`src/rtl/uart_rx_os.sv`:
```
// uart_rx_os: single-clock UART receiver, 16x oversampled.
//
// Frame: start(0), 5..8 data bits LSB first, optional parity, 1 or 2 stop bits.
// Ports:
//   clk, rst       system clock, synchronous active-high reset
//   baud_div       clk cycles per oversample tick (0 behaves as 1)
//   rx             asynchronous serial input, idles high
//   length         data bits per frame (5..8, anything else means 8)
//   parity_en      parity bit present after the data bits
//   parity_type    1: parity bit = XOR of data, 0: XNOR of data
//   stop2          two stop bits are checked
//   rx_data        received character, right-justified, upper bits 0
//   rx_valid       one-cycle pulse qualifying rx_data and error flags
//   parity_err     parity mismatch (0 when parity disabled)
//   frame_err      a stop bit sampled low
//   busy           receiver is not idle
module uart_rx_os #(
  parameter int SYNC_STAGES = 2,
  parameter int OS_RATE     = 16
) (
  input  logic        clk,
  input  logic        rst,
  input  logic [15:0] baud_div,
  input  logic        rx,
  input  logic [3:0]  length,
  input  logic        parity_en,
  input  logic        parity_type,
  input  logic        stop2,
  output logic [7:0]  rx_data,
  output logic        rx_valid,
  output logic        parity_err,
  output logic        frame_err,
  output logic        busy
);

  localparam int OS_W = $clog2(OS_RATE);
  localparam logic [OS_W-1:0] OS_MID  = OS_W'(OS_RATE / 2 - 1);
  localparam logic [OS_W-1:0] OS_LAST = OS_W'(OS_RATE - 1);

  typedef enum logic [2:0] {
    S_IDLE, S_START, S_DATA, S_PARITY, S_STOP1, S_STOP2, S_DONE, S_BREAK
  } state_t;

  state_t state_q, state_d;
  logic [SYNC_STAGES-1:0] sync_q, sync_d;
  logic [15:0]     div_cnt_q, div_cnt_d;
  logic [OS_W-1:0] os_cnt_q, os_cnt_d;
  logic [2:0]      bit_cnt_q, bit_cnt_d;
  logic [7:0]      shreg_q, shreg_d;
  logic            par_bad_q, par_bad_d;
  logic            frm_bad_q, frm_bad_d;
  // frame format shadows, frozen for the whole frame
  logic [3:0]      len_q, len_d;
  logic            par_en_q, par_en_d;
  logic            par_type_q, par_type_d;
  logic            stop2_q, stop2_d;
  logic [7:0]      rx_data_q, rx_data_d;
  logic            rx_valid_q, rx_valid_d;
  logic            parity_err_q, parity_err_d;
  logic            frame_err_q, frame_err_d;
  logic            busy_q, busy_d;

  logic        rx_s;
  logic [15:0] bd_m1;
  logic        tick, mid, last, bit_state, bit_last, exp_par;
  logic [3:0]  len_eff;
  logic [7:0]  mask;

  always_comb begin
    rx_s      = sync_q[SYNC_STAGES-1];
    bd_m1     = (baud_div == 16'd0) ? 16'd0 : baud_div - 16'd1;
    // >= rather than == so a lowered baud_div cannot strand the counter
    tick      = (div_cnt_q >= bd_m1);
    mid       = tick && (os_cnt_q == OS_MID);
    last      = tick && (os_cnt_q == OS_LAST);
    bit_state = (state_q == S_START) || (state_q == S_DATA) || (state_q == S_PARITY) ||
                (state_q == S_STOP1) || (state_q == S_STOP2);
    bit_last  = ({1'b0, bit_cnt_q} == (len_q - 4'd1));
    len_eff   = (length >= 4'd5 && length <= 4'd8) ? length : 4'd8;
    mask      = 8'hFF >> (4'd8 - len_q);
    // unreceived shreg bits are cleared at frame start, so a full reduction
    // covers exactly the len received bits
    exp_par   = par_type_q ? ^shreg_q : ~(^shreg_q);

    sync_d       = {sync_q[SYNC_STAGES-2:0], rx};
    state_d      = state_q;
    div_cnt_d    = tick ? 16'd0 : div_cnt_q + 16'd1;
    os_cnt_d     = (bit_state && tick) ? os_cnt_q + 1'b1 : os_cnt_q;
    bit_cnt_d    = bit_cnt_q;
    shreg_d      = shreg_q;
    par_bad_d    = par_bad_q;
    frm_bad_d    = frm_bad_q;
    len_d        = len_q;
    par_en_d     = par_en_q;
    par_type_d   = par_type_q;
    stop2_d      = stop2_q;
    rx_data_d    = rx_data_q;
    rx_valid_d   = 1'b0;
    parity_err_d = parity_err_q;
    frame_err_d  = frame_err_q;

    case (state_q)
      S_IDLE: begin
        if (!rx_s) begin
          state_d    = S_START;
          div_cnt_d  = 16'd0;   // phase-align ticks to the start edge
          os_cnt_d   = '0;
          bit_cnt_d  = 3'd0;
          shreg_d    = 8'h00;
          par_bad_d  = 1'b0;
          frm_bad_d  = 1'b0;
          len_d      = len_eff;
          par_en_d   = parity_en;
          par_type_d = parity_type;
          stop2_d    = stop2;
        end
      end
      S_START: begin
        if (mid && rx_s)  state_d = S_IDLE;   // glitch, not a real start bit
        else if (last) begin
          state_d   = S_DATA;
          bit_cnt_d = 3'd0;
        end
      end
      S_DATA: begin
        if (mid) shreg_d[bit_cnt_q] = rx_s;
        if (last) begin
          if (bit_last) state_d = par_en_q ? S_PARITY : S_STOP1;
          else          bit_cnt_d = bit_cnt_q + 3'd1;
        end
      end
      S_PARITY: begin
        if (mid)  par_bad_d = (rx_s != exp_par);
        if (last) state_d = S_STOP1;
      end
      S_STOP1: begin
        if (mid) begin
          if (!rx_s) frm_bad_d = 1'b1;
          // leave at mid-bit so a back-to-back start edge is seen from IDLE
          if (!stop2_q) state_d = S_DONE;
        end else if (last && stop2_q) begin
          state_d = S_STOP2;
        end
      end
      S_STOP2: begin
        if (mid) begin
          if (!rx_s) frm_bad_d = 1'b1;
          state_d = S_DONE;
        end
      end
      S_DONE:  state_d = frm_bad_q ? S_BREAK : S_IDLE;
      S_BREAK: if (rx_s) state_d = S_IDLE;   // held-low line must not retrigger
      default: state_d = S_IDLE;
    endcase

    // outputs are loaded on entry to DONE so the pulse coincides with it
    if (state_d == S_DONE) begin
      rx_valid_d   = 1'b1;
      rx_data_d    = shreg_q & mask;
      parity_err_d = par_en_q & par_bad_q;
      frame_err_d  = frm_bad_d;
    end
    busy_d = (state_d != S_IDLE);
  end

  always_ff @(posedge clk) begin
    if (rst) begin
      state_q      <= S_IDLE;
      sync_q       <= '1;
      div_cnt_q    <= 16'd0;
      os_cnt_q     <= '0;
      bit_cnt_q    <= 3'd0;
      shreg_q      <= 8'h00;
      par_bad_q    <= 1'b0;
      frm_bad_q    <= 1'b0;
      len_q        <= 4'd8;
      par_en_q     <= 1'b0;
      par_type_q   <= 1'b0;
      stop2_q      <= 1'b0;
      rx_data_q    <= 8'h00;
      rx_valid_q   <= 1'b0;
      parity_err_q <= 1'b0;
      frame_err_q  <= 1'b0;
      busy_q       <= 1'b0;
    end else begin
      state_q      <= state_d;
      sync_q       <= sync_d;
      div_cnt_q    <= div_cnt_d;
      os_cnt_q     <= os_cnt_d;
      bit_cnt_q    <= bit_cnt_d;
      shreg_q      <= shreg_d;
      par_bad_q    <= par_bad_d;
      frm_bad_q    <= frm_bad_d;
      len_q        <= len_d;
      par_en_q     <= par_en_d;
      par_type_q   <= par_type_d;
      stop2_q      <= stop2_d;
      rx_data_q    <= rx_data_d;
      rx_valid_q   <= rx_valid_d;
      parity_err_q <= parity_err_d;
      frame_err_q  <= frame_err_d;
      busy_q       <= busy_d;
    end
  end

  assign rx_data    = rx_data_q;
  assign rx_valid   = rx_valid_q;
  assign parity_err = parity_err_q;
  assign frame_err  = frame_err_q;
  assign busy       = busy_q;

endmodule

```
`config.mk`:
```
export PLATFORM = asap7
export DESIGN_NAME = uart_rx_os
export DESIGN_NICKNAME = d
export VERILOG_FILES = /design/src/rtl/uart_rx_os.sv
export SDC_FILE = /design/constraint.sdc
export NUM_CORES = 1
export LEC_CHECK = 0
export BUFFER_PORTS_ARGS = -buffer_cell BUFx2_ASAP7_75t_R
export CORE_MARGIN = 1
export CORE_UTILIZATION = 40
export CORNER = BC
export DETAILED_ROUTE_END_ITERATION = 6
export PLACE_DENSITY_LB_ADDON = 0.3
export SLEW_MARGIN = 15
export SYNTH_ARGS = -nofsm -noshare
export SYNTH_HDL_FRONTEND = slang
export SYNTH_SLANG_ARGS = --single-unit
```
`constraint.sdc`:
```
# times in ps, capacitances in fF
create_clock -name clk -period 450 [get_ports clk]
set_input_delay 67.5 -clock clk [delete_from_list [all_inputs] [get_ports clk]]
set_output_delay 67.5 -clock clk [all_outputs]
set_load 1 [all_outputs]
```
## Word-level counts from Yosys, hierarchy flattened

Index checks and enable logic that the tools add are counted.

- Bits in registers: 57
- Input port bits: 26
- Logic and storage cells: 118

- $add $sub $neg: 6
- $lt $le $gt $ge: 5
- Equal/unequal tests: 19
- Shift operators: 1
- Mux-type cells: 43
- Bitwise logic cells: 4
- Reductions and logical operators: 23

Operators with widths:

| kind | count |
|---|---|
| 16-bit two-way mux | 4 |
| 3-bit two-way mux | 18 |
| 3-bit one-hot mux with 8 select lines | 1 |
| 16-bit by 1-bit adder with 16-bit output, second input constant | 1 |
| 16-bit greater-or-equal comparator | 1 |
| 16-bit logical NOT | 1 |
| 4-bit two-way mux | 4 |
| 8-bit two-way mux | 2 |
| 8-bit one-hot mux with 2 select lines | 1 |
| 16-bit by 1-bit subtractor with 16-bit output, second input constant | 1 |
| 3-bit equality test, second input constant | 5 |
| 2-bit != test, second input constant | 7 |
| 3-bit one-hot mux with 3 select lines | 1 |
| 8-bit bitwise AND | 1 |
| 8-bit bitwise mux | 1 |
| 1-bit two-way mux | 8 |
| 8-bit parity | 1 |
| 8-bit by 4-bit right shift with 8-bit output, first input constant | 1 |
| 1-bit logical AND | 7 |
| 3-bit by 2-bit equality test with 1-bit output, second input constant | 2 |
| 3-bit AND reduction | 2 |
| 6-bit AND reduction | 1 |
| 3-bit nonzero test | 2 |
| 4-bit by 1-bit adder with 4-bit output, second input constant | 1 |
| other kinds (21) | 27 |

## Depth between registers and ports, before layout

Gate-level depths: netlist (run 1).

- Depth after elaboration: 10
- Mapped depth: 13
- Gate-level depth less buffers: 10

## Worst setup path after synthesis (run 1)

Ideal clock, no wire load.

- Path type: input-to-reg
- Start point: input port baud_div[2]
- End point: register os_cnt_q[3]
- Library setup time: 14.9 ps
- Arrival time: 378.4 ps
- Data required time: 435.1 ps
- Slack: 56.6 ps
- Cell stages on the path: 13
- Path through: BUFx6f -> OR4x1 -> BUFx3 -> OR3x2 -> OR4x2 -> AND3x1 -> OR4x1 -> OR5x1 -> OA211x2 -> BUFx6f -> OR5x1 -> XNOR2x1 -> AND2x4

- Longest elaborated chain between the ends: 7
- Elaborated cells on any way between the ends: 8

Ends and longest elaborated chain:

| item | line | RTL |
|---|---|---|
| start: declaration | 23 | `input logic [15:0] baud_div,` |
| 16-bit by 1-bit subtractor with 16-bit output / 16-bit logical NOT (equally long branches) | 71 | `bd_m1 = (baud_div == 16'd0) ? 16'd0 : baud_div - 16'd1;` |
| 16-bit two-way mux (*) | 71 |  |
| 16-bit greater-or-equal comparator (*) | 73 | `tick = (div_cnt_q >= bd_m1);` |
| 1-bit logical AND (*) | 88 | `os_cnt_d = (bit_state && tick) ? os_cnt_q + 1'b1 : os_cnt_q;` |
| 4-bit two-way mux (*) | 88 |  |
| 4-bit two-way mux | 104 | `if (!rx_s) begin` |
| 4-bit two-way mux (*) | 102 | `case (state_q)` |
| end signal: assignment | 189 | `os_cnt_q <= os_cnt_d;` |
| end: declaration | 47 | `logic [OS_W-1:0] os_cnt_q, os_cnt_d;` |

Every way passes the cells marked *; elsewhere a longest branch is shown, timed or not.
A chain may end at the register's enable or synchronous reset.

## Final worst setup path (run 1)

- Start point: input port baud_div[2]
- End point: register shreg_q[2]

- Longest elaborated chain between the ends: 6
- Elaborated cells on any way between the ends: 7

Ends and longest elaborated chain:

| item | line | RTL |
|---|---|---|
| 16-bit by 1-bit subtractor with 16-bit output / 16-bit logical NOT (equally long branches) | 71 |  |
| 16-bit two-way mux (*) | 71 |  |
| 16-bit greater-or-equal comparator (*) | 73 |  |
| 1-bit logical AND (*) | 74 | `mid = tick && (os_cnt_q == OS_MID);` |
| 2-bit != test (no source line) (*) | -- |  |
| 3-bit AND reduction (no source line) (*) | -- |  |
| end signal: assignment | 191 | `shreg_q <= shreg_d;` |
| end: declaration | 49 | `logic [7:0] shreg_q, shreg_d;` |

Marked as above.

==> impl_metrics.yaml, run 1 <==
worst_setup_path:
  required_ps: 483
  worstPathCellList: "BUFx2 > OR4x1 > OR3x2 > OR4x2 > AND3x1 > OR4x1 > OR5x1 > OA211x2 > BUFx3 > OR2x6 > OR5x1 > AOI21x1"
  crit_buf_inv: 2
  start_kind: "primary input"
  crit_family: "simple AND/OR/NAND/NOR gates"
  arrival_ps: 420
  end_kind: "flip-flop"
  path_class: "primary input to flip-flop"
  slowest_delay_ps: 45
  crit_path_top_delay_cell: "OR4x1"
  cp_max_fo: 9
cells_and_area:
  nets: 540
  drive_gt1_share_pct: 30.6
  fin_cells: 607
  area_growth_pct: 8.33
  diodes: 0
timing:
  fin_skew_ps: 3.28
  relSlewSlack_pct: 67.5
  setup_viol: 0
  rsz0062_at_grt: "false"
  fin_crit_ps: 387
  post-route-period-util_pct: 86.0
  tns_ps: 0
  fmaxAchievable_mhz: 2580
  worst_slew_pin_slew_ps: 104
  worst_slack_ps: 62.9
  maxSlewViolCount: 0
  hold_violations: 0
floorplan:
  initial_utilization_pct: 41.3
  rows: 44
  die_height_um: 14.2
  core-area_um2: 144
  boundaryPins: 38
  die_width_um: 14.2
  die_area_um2: 202
status:
  status: "finished, final reports clean"
logic_synthesis:
  ys_ff_latch: 57
  syn_inst: 492
  ys.flop_type: "DFFHQNx1"
  synth_top_area_cell: "DFFHQNx1"
  ys_seq_area_share_pct: 27.9
  synth_fp_nets: 518
  synthAdderAreaFrac_pct: 0.440
  synthMostInstantiatedCell: "DFFHQNx1"
  synth_comb_area_leader: "simple AND/OR/NAND/NOR gates"
  syn_area_um2: 59.7
  synth_top_area_share_pct: 27.9
  synth_cell_types: 42
  ys_async_sr_fraction_pct: 0
  syn_avg_cell_area_um2: 0.121
  synth_compound_area_share_pct: 25.5
  synth_area_leaders: "DFFHQNx1, NAND2x1, OR3x1"
  yosysWarningCount: 1
  yosys-top-cells-count: "DFFHQNx1, INVx1, NAND2x1"
  synth_xor_area_share_pct: 6.21
  synthSimpleGateAreaFrac_pct: 32.2
clocking:
  cts-root-buf: "BUFx4"
  cts_resized: 0
  clock-sinks: 57
  cts_tree: "built"
  holdBufCountCts: 0
  cts-buffers-inserted: 9
  cts_buffer_depth: 2
  insertion_delay_ps: 47
  clk_pin_slew_ps: 15
  cts_setup_buffers: 0
  htreeDepth: 3
grt:
  grt.total_usage_pct: 7.15
  grt_start_max_net_pins: 25
  grt_pass1_vias: 4136
  gr-total-overflow: 0
  grt_pass1_wl_um: 1850
drt:
  firstDrtPassIters: 3
  wl_per_cell_um: 1.87
  wl_um: 1130
  drc: 0
  drt-initial-drc-count: 83
  via_per_inst: 7.33
  num_vias: 4448
  ant_nets: 0
power:
  power_per_cell_area_nw_per_um2: 6490
  intPower_mw: 0.310
  p_leak_nw: 40.7
  power.switching_mw: 0.109
  pwr-share-clk_pct: 39.6
  ir_worst_vdd_v: 0.00168
  p_seq_share_pct: 47.5
  swShare_pct: 26.1
  combPwrFrac_pct: 12.9
place:
  gp_congestion: 0.549
  port_buffers: 37
  dp_cells: 591
  pre_cts_ws_ps: 18.7
  dp_hpwl_um: 841
worst_hold_path:
  hold_path.class: "flip-flop to flip-flop"
job:
  cap_violations: 0
-- per-layer routing --
metal | global-route usage, % | routed length, µm | vias to the layer above
M3 | 13.6 | 559 | 188
M4 | 2.77 | 79 | 36
M1 | - | - | 1792
M7 | 0 | 0 | -
M5 | 2.09 | 31 | 0
M6 | 0 | 0 | 0
M2 | 16.4 | 463 | 2432
-- sequential cells by signal, indices dropped and copies added, names as in the netlist --
| register | cells |
|---|---|
| parity_err | 1 |
| par_type_q | 1 |
| frm_bad_q | 1 |
| busy | 1 |
| stop2_q | 1 |
| par_en_q | 1 |
| sync_q | 2 |
| os_cnt_q | 4 |
| state_q | 3 |
| len_q | 4 |
| shreg_q | 8 |
| par_bad_q | 1 |
| rx_valid | 1 |
| rx_data | 8 |
| bit_cnt_q | 3 |
| div_cnt_q | 16 |
| frame_err | 1 |
-- path summary, 6_finish.rpt --
| path | startpoint | end | slack, ps | depth (start not counted) |
|---|---|---|---|---|
| max | baud_div[2] | shreg_q[2] | 63 | 12 |
| min | sync_q[0] | sync_q[1] | 33 | 1 |
| max reg2reg | div_cnt_q[14] | shreg_q[2] | 106 | 11 |
| min reg2reg | sync_q[0] | sync_q[1] | 33 | 1 |
-- cell families (layout without fill, tap and decap cells) --
kind of cell / Yosys count / in the layout
AOI/OAI and AO/OA: 125 / 125
buffers and inverters: 81 / 108
adders and majority gates: 2 / 2
DFF: 57 / 57
and+or+nand+nor: 204 / 204
xor gates and xnor gates: 23 / 23
-- through the flow --
step	hold WS [ps]	total power, mW	utilization (%)	area, µm²
floorplan	30.4	0.250	-	59.7
global route	30.1	0.431	44.8	64.6
detailed placement	31.2	0.260	43.5	62.8
global placement	32.7	0.259	43.5	62.8
finish	32.7	0.419	44.8	64.6
CTS	32.1	0.421	44.8	64.6
-- final cells by class --
class	instances	area, µm²
well taps	88	2.57
multi-input cells	354	38.4
inverters	53	2.32
repair buffers	39	2.87
flip-flops and latches	57	16.6
clock buffers	13	1.57
fillers	742	79.7
clock inverters	3	0.248
-- layout by cell type (no fill, tap or decap), types with 2 or more instances in the layout --
cell type / count
XOR2x2: 3
AOI21x1: 16
BUFx4: 9
AOI22x1: 2
OR5x1: 8
AND3x1: 30
OA22x2: 2
OR3x2: 3
OAI21x1: 17
NOR2x1: 21
NAND2x1: 40
NOR3x1: 3
INVx3: 2
MAJx2: 2
BUFx3: 2
AND4x1: 9
BUFx2: 38
OR2x2: 18
AO221x1: 5
OA21x2: 19
AND2x2: 13
AOI221x1: 3
OA211x2: 12
AOI211x1: 3
OR3x1: 35
AO21x1: 25
OR4x1: 17
XNOR2x2: 19
OA31x2: 3
BUFx12: 2
AND5x1: 2
AO32x1: 10
AO211x2: 5
INVx1: 53
DFFHQNx1: 57
-- worst register-to-register path: stages (launching register included) --
cell      delay, ps
DFFHQNx1         62
INVx1            21
OR4x1            31
AOI22x1          12
NOR2x1           15
AO221x1          29
OR5x1            28
OA211x2          37
BUFx3            27
OR2x6            26
OR5x1            35
AOI21x1          10
-- power groups by stage --
stage / combinational, mW / sequential, mW / clock [mW]
finish: 0.0542 / 0.199 / 0.166
global route: 0.0565 / 0.199 / 0.175
CTS: 0.0541 / 0.199 / 0.168
detailed placement: 0.0539 / 0.206 / 0
global placement: 0.0534 / 0.206 / 0
floorplan: 0.0464 / 0.204 / 0
Note: power is estimated with default switching activity, not from simulation.
==> inputs of run 2 (changes only) <==
CORE_MARGIN = 0.5   (was 1)
==> run 2 against run 1 <==
  * Worst setup slack better by 3.1 ps
  * Clock skew down 0.28 ps
  * First-iteration DRC count is 35% lower
  * Die area shrank 14%
  * Clock-buffer cell count up 1
  * Sequential cell count stayed put
  * Sequential power barely moved
==> impl_metrics.yaml, run 2 (same netlist as run 1, synthesis figures left out) <==
drt:
  via_per_inst: 7.16
  ant_nets: 0
  wl_per_cell_um: 1.82
  drt-initial-drc-count: 54
  drc: 0
  num_vias: 4359
  firstDrtPassIters: 4
  wl_um: 1110
floorplan:
  initial_utilization_pct: 40.4
  boundaryPins: 38
  die_height_um: 13.2
  rows: 45
  die_width_um: 13.2
  die_area_um2: 175
  core-area_um2: 148
cells_and_area:
  area_growth_pct: 8.87
  layout_common_cells: "DFFHQNx1, INVx1, NAND2x1"
  register_area_um2: 16.6
  nets: 540
  diodes: 0
  drive_gt1_share_pct: 30.6
  largest-register: "div_cnt_q"
  largest_reg_flops: 16
  multi_input_area_um2: 38.4
  num-fill-cells: 721
  fin_util_pct: 44.0
  final_common_cell: "DFFHQNx1"
worst_setup_path:
  cp_max_fo: 14
  start_kind: "primary input"
  end_kind: "flip-flop"
  arrival_ps: 417
  required_ps: 483
  path_class: "primary input to flip-flop"
timing:
  fmaxAchievable_mhz: 2600
  fin_crit_ps: 384
  maxSlewViolCount: 0
  tns_ps: 0
  fin_skew_ps: 2.99
  worst_slew_pin_slew_ps: 104
  post-route-period-util_pct: 85.3
  hold_violations: 0
  setup_viol: 0
  worst_slack_ps: 66.0
  rsz0062_at_grt: "false"
  relSlewSlack_pct: 67.6
power:
  ir_worst_vdd_v: 0.00197
  p_leak_nw: 41.1
  power_mw: 0.436
  power_per_cell_area_nw_per_um2: 6720
place:
  gp_congestion: 0.557
  dp_hpwl_um: 814
  pre_cts_ws_ps: 22.6
  port_buffers: 37
clocking:
  clock-sinks: 57
  holdBufCountCts: 0
  cts-root-buf: "BUFx4"
  insertion_delay_ps: 47
  cts-buffers-inserted: 9
  htreeDepth: 3
  cts_tree: "built"
  cts_buffer_depth: 2
  cts_setup_buffers: 0
  cts_resized: 0
  clk_pin_slew_ps: 14
worst_hold_path:
  hold_path.class: "flip-flop to flip-flop"
grt:
  grt_pass1_vias: 4129
  grt_start_max_net_pins: 25
  grt.total_usage_pct: 7.96
  gr-total-overflow: 0
  grt_pass1_wl_um: 1820
status:
  status: "finished, final reports clean"
job:
  cap_violations: 0
run 2: metal layers:
metal  vias to the layer above  share of wire, %  global-route usage [%]  wire (µm)
M4                          40               6.2                    1.70         69
M5                           0               2.6                    2.79         29
M2                        2341                41                    18.3        456
M1                        1791                 -                       -          -
M3                         187                50                    15.8        551
M7                           -                 0                       0          0
M6                           0                 0                       0          0
run 2: final cells by class:
| type | count | area share [%] |
|---|---|---|
| Clock inverter | 2 | 0.269 |
| Tap cell | 90 | 4.04 |
| Sequential cell | 57 | 25.6 |
| Timing Repair Buffer | 39 | 4.51 |
| Multi-Input combinational cell | 354 | 59.2 |
| Clock buffer | 14 | 2.85 |
| Inverter | 53 | 3.57 |
run 2: worst paths after layout:
check                     to  slack (ps)           from  cells past startpoint
setup / recovery  rx_data[6]          66    baud_div[2]                     11
hold / removal     sync_q[1]          32      sync_q[0]                      1
setup reg to reg  rx_data[6]         107  div_cnt_q[14]                     10
hold reg to reg    sync_q[1]          32      sync_q[0]                      1
run 2: stage by stage:
step | cells | hold slack [ps] | area [µm²]
6_report | 609 | 31.9 | 65.0
5_1_grt | 609 | 31.8 | 65.0
4_1_cts | 609 | 32.1 | 65.0
3_5_place_dp | 593 | 31.3 | 62.9
3_3_place_gp | 593 | 32.2 | 62.9
2_1_floorplan | 492 | 30.4 | 59.7
run 2: power by group:
group          switching (mW)  leakage [nW]  internal [mW]
clock network          0.0775          1.67          0.106
registers             0.00457          9.29          0.194
logic                  0.0283          30.1         0.0259
run 2: worst max-delay path: stages:
cell and delay [ps]:
BUFx2 18, OR4x1 45, OR3x2 37, OR4x2 41, AND3x1 16, OR4x1 29
OR5x1 29, OA211x2 38, OR3x2 46, OR4x1 34, AOI21x1 9
==> inputs of run 3 (changes only) <==
CORE_UTILIZATION = 57   (was 40)
==> run 3 against run 2 <==
  * Sequential power barely moved
  * Worst hold slack got worse by 1.3 ps
  * Combinational power barely moved
  * Cell count fell by 2.6%
  * Register-to-register slack got worse by 3 ps
  * Clock skew rose by 0.63 ps
  * Power fell by 11%
  * Wire length fell by 4.3%
  * Utilization rose by 19 points
  * Critical endpoint unchanged
==> impl_metrics.yaml, run 3 (same netlist as run 1, synthesis figures left out) <==
worst_setup_path:
  cp_max_fo: 14
  start_kind: "primary input"
  path_class: "primary input to flip-flop"
  ff2ff_path_depth: 10
  required_ps: 482
  r2r_start: "div_cnt_q[14]"
  end_kind: "flip-flop"
  arrival_ps: 420
  r2r_end: "rx_data[6]"
  reg2reg_slack_ps: 104
worst_hold_path:
  hold_path.class: "flip-flop to flip-flop"
  hold_path.startpoint: "sync_q[0]"
  worstHoldEndpoint: "sync_q[1]"
  hold_depth: 1
cells_and_area:
  largest-register: "div_cnt_q"
  fin_area_um2: 63.9
  largest_reg_flops: 16
  layout_common_cells: "DFFHQNx1, INVx1, BUFx2"
  register_area_um2: 16.6
  diodes: 0
  area_growth_pct: 7.14
  final_common_cell: "DFFHQNx1"
  nets: 540
  num-fill-cells: 551
  fin_cells: 593
  multi_input_area_um2: 38.4
  drive_gt1_share_pct: 30.6
grt:
  grt_pass1_vias: 4003
  grt_start_max_net_pins: 25
  gr-total-overflow: 0
  grt.total_usage_pct: 10.6
  grt_pass1_wl_um: 1730
timing:
  fin_skew_ps: 3.62
  fmaxAchievable_mhz: 2580
  tns_ps: 0
  worst_slew_pin_slew_ps: 104
  hold_violations: 0
  post-route-period-util_pct: 86.3
  setup_viol: 0
  rsz0062_at_grt: "false"
  maxSlewViolCount: 0
  relSlewSlack_pct: 67.6
  fin_crit_ps: 388
power:
  intPower_mw: 0.283
  combPwrFrac_pct: 13.9
  power_per_cell_area_nw_per_um2: 6080
  pwr-share-clk_pct: 35.1
  p_seq_share_pct: 51.0
  ir_worst_vdd_v: 0.00183
  swShare_pct: 27.1
  power.switching_mw: 0.106
  p_leak_nw: 40.4
floorplan:
  die_area_um2: 126
  core-area_um2: 101
  boundaryPins: 38
  rows: 37
  initial_utilization_pct: 58.8
  die_width_um: 11.2
  die_height_um: 11.2
drt:
  drc: 0
  wl_per_cell_um: 1.79
  ant_nets: 0
  wl_um: 1060
  firstDrtPassIters: 4
  num_vias: 4503
  via_per_inst: 7.59
  drt-initial-drc-count: 100
clocking:
  htreeDepth: 3
  cts_setup_buffers: 0
  cts_tree: "built"
  clk_pin_slew_ps: 22
  cts-root-buf: "BUFx2"
  cts-buffers-inserted: 9
  clock-sinks: 57
  cts_buffer_depth: 2
  holdBufCountCts: 0
  insertion_delay_ps: 45
  cts_resized: 0
place:
  gp_congestion: 0.519
  dp_hpwl_um: 785
  dpl_cell_area_um2: 62.5
  dp_cells: 577
  port_buffers: 37
status:
  status: "finished, final reports clean"
job:
  cap_violations: 0
run 3: routing by layer:
layer	wire length [µm]	global-route usage (%)	up-vias	share of wire, %
M1	-	-	1791	-
M2	447	25.7	2440	42
M3	508	20.3	230	48
M4	77	2.59	42	7.3
M5	24	2.84	0	2.3
M6	0	0	0	0
M7	0	0	-	0
run 3: layout make-up:
cell class	instances	area share [%]
multi-input combinational	354	60.1
sequential	57	26.0
timing repair buffer	39	4.58
inverter	53	3.63
tap	74	3.38
clock buffer	15	2.17
clock inverter	1	0.114
run 3: through the flow:
stage | setup WS (ps) | total power, mW | hold slack [ps] | utilization, %
3_3_place_gp | 25.0 | 0.259 | 31.5 | 61.6
2_1_floorplan | 56.6 | 0.250 | 30.4 | -
6_report | 61.7 | 0.389 | 30.6 | 63.0
4_1_cts | 64.9 | 0.389 | 31.2 | 63.0
3_5_place_dp | 21.0 | 0.260 | 32.2 | 61.6
5_1_grt | 58.0 | 0.397 | 30.4 | 63.0
run 3: worst max-delay path, cell delays in order:
cell and delay (ps):
BUFx2 18, OR4x1 45, OR3x2 37, OR4x2 41
AND3x1 16, OR4x1 29, OR5x1 29, OA211x2 39
OR3x2 47, OR4x1 34, AOI21x1 9
run 3: power groups by stage:
stage / clock (mW) / combinational, mW / sequential (mW)
finish: 0.137 / 0.0541 / 0.198
global route: 0.142 / 0.0564 / 0.198
CTS: 0.137 / 0.0539 / 0.198
detailed placement: 0 / 0.0537 / 0.206
global placement: 0 / 0.0532 / 0.206
floorplan: 0 / 0.0464 / 0.204
run 3: how the worst max path moves through the flow:
stage | startpoint | end | slack, ps
3_5_place_dp | baud_div[2] | rx_data[6] | 21
3_3_place_gp | baud_div[2] | rx_data[6] | 25
2_1_floorplan | baud_div[2] | os_cnt_q[3] | 57
4_1_cts | baud_div[2] | rx_data[6] | 65
6_report | baud_div[2] | rx_data[6] | 62
5_1_grt | baud_div[2] | rx_data[6] | 58
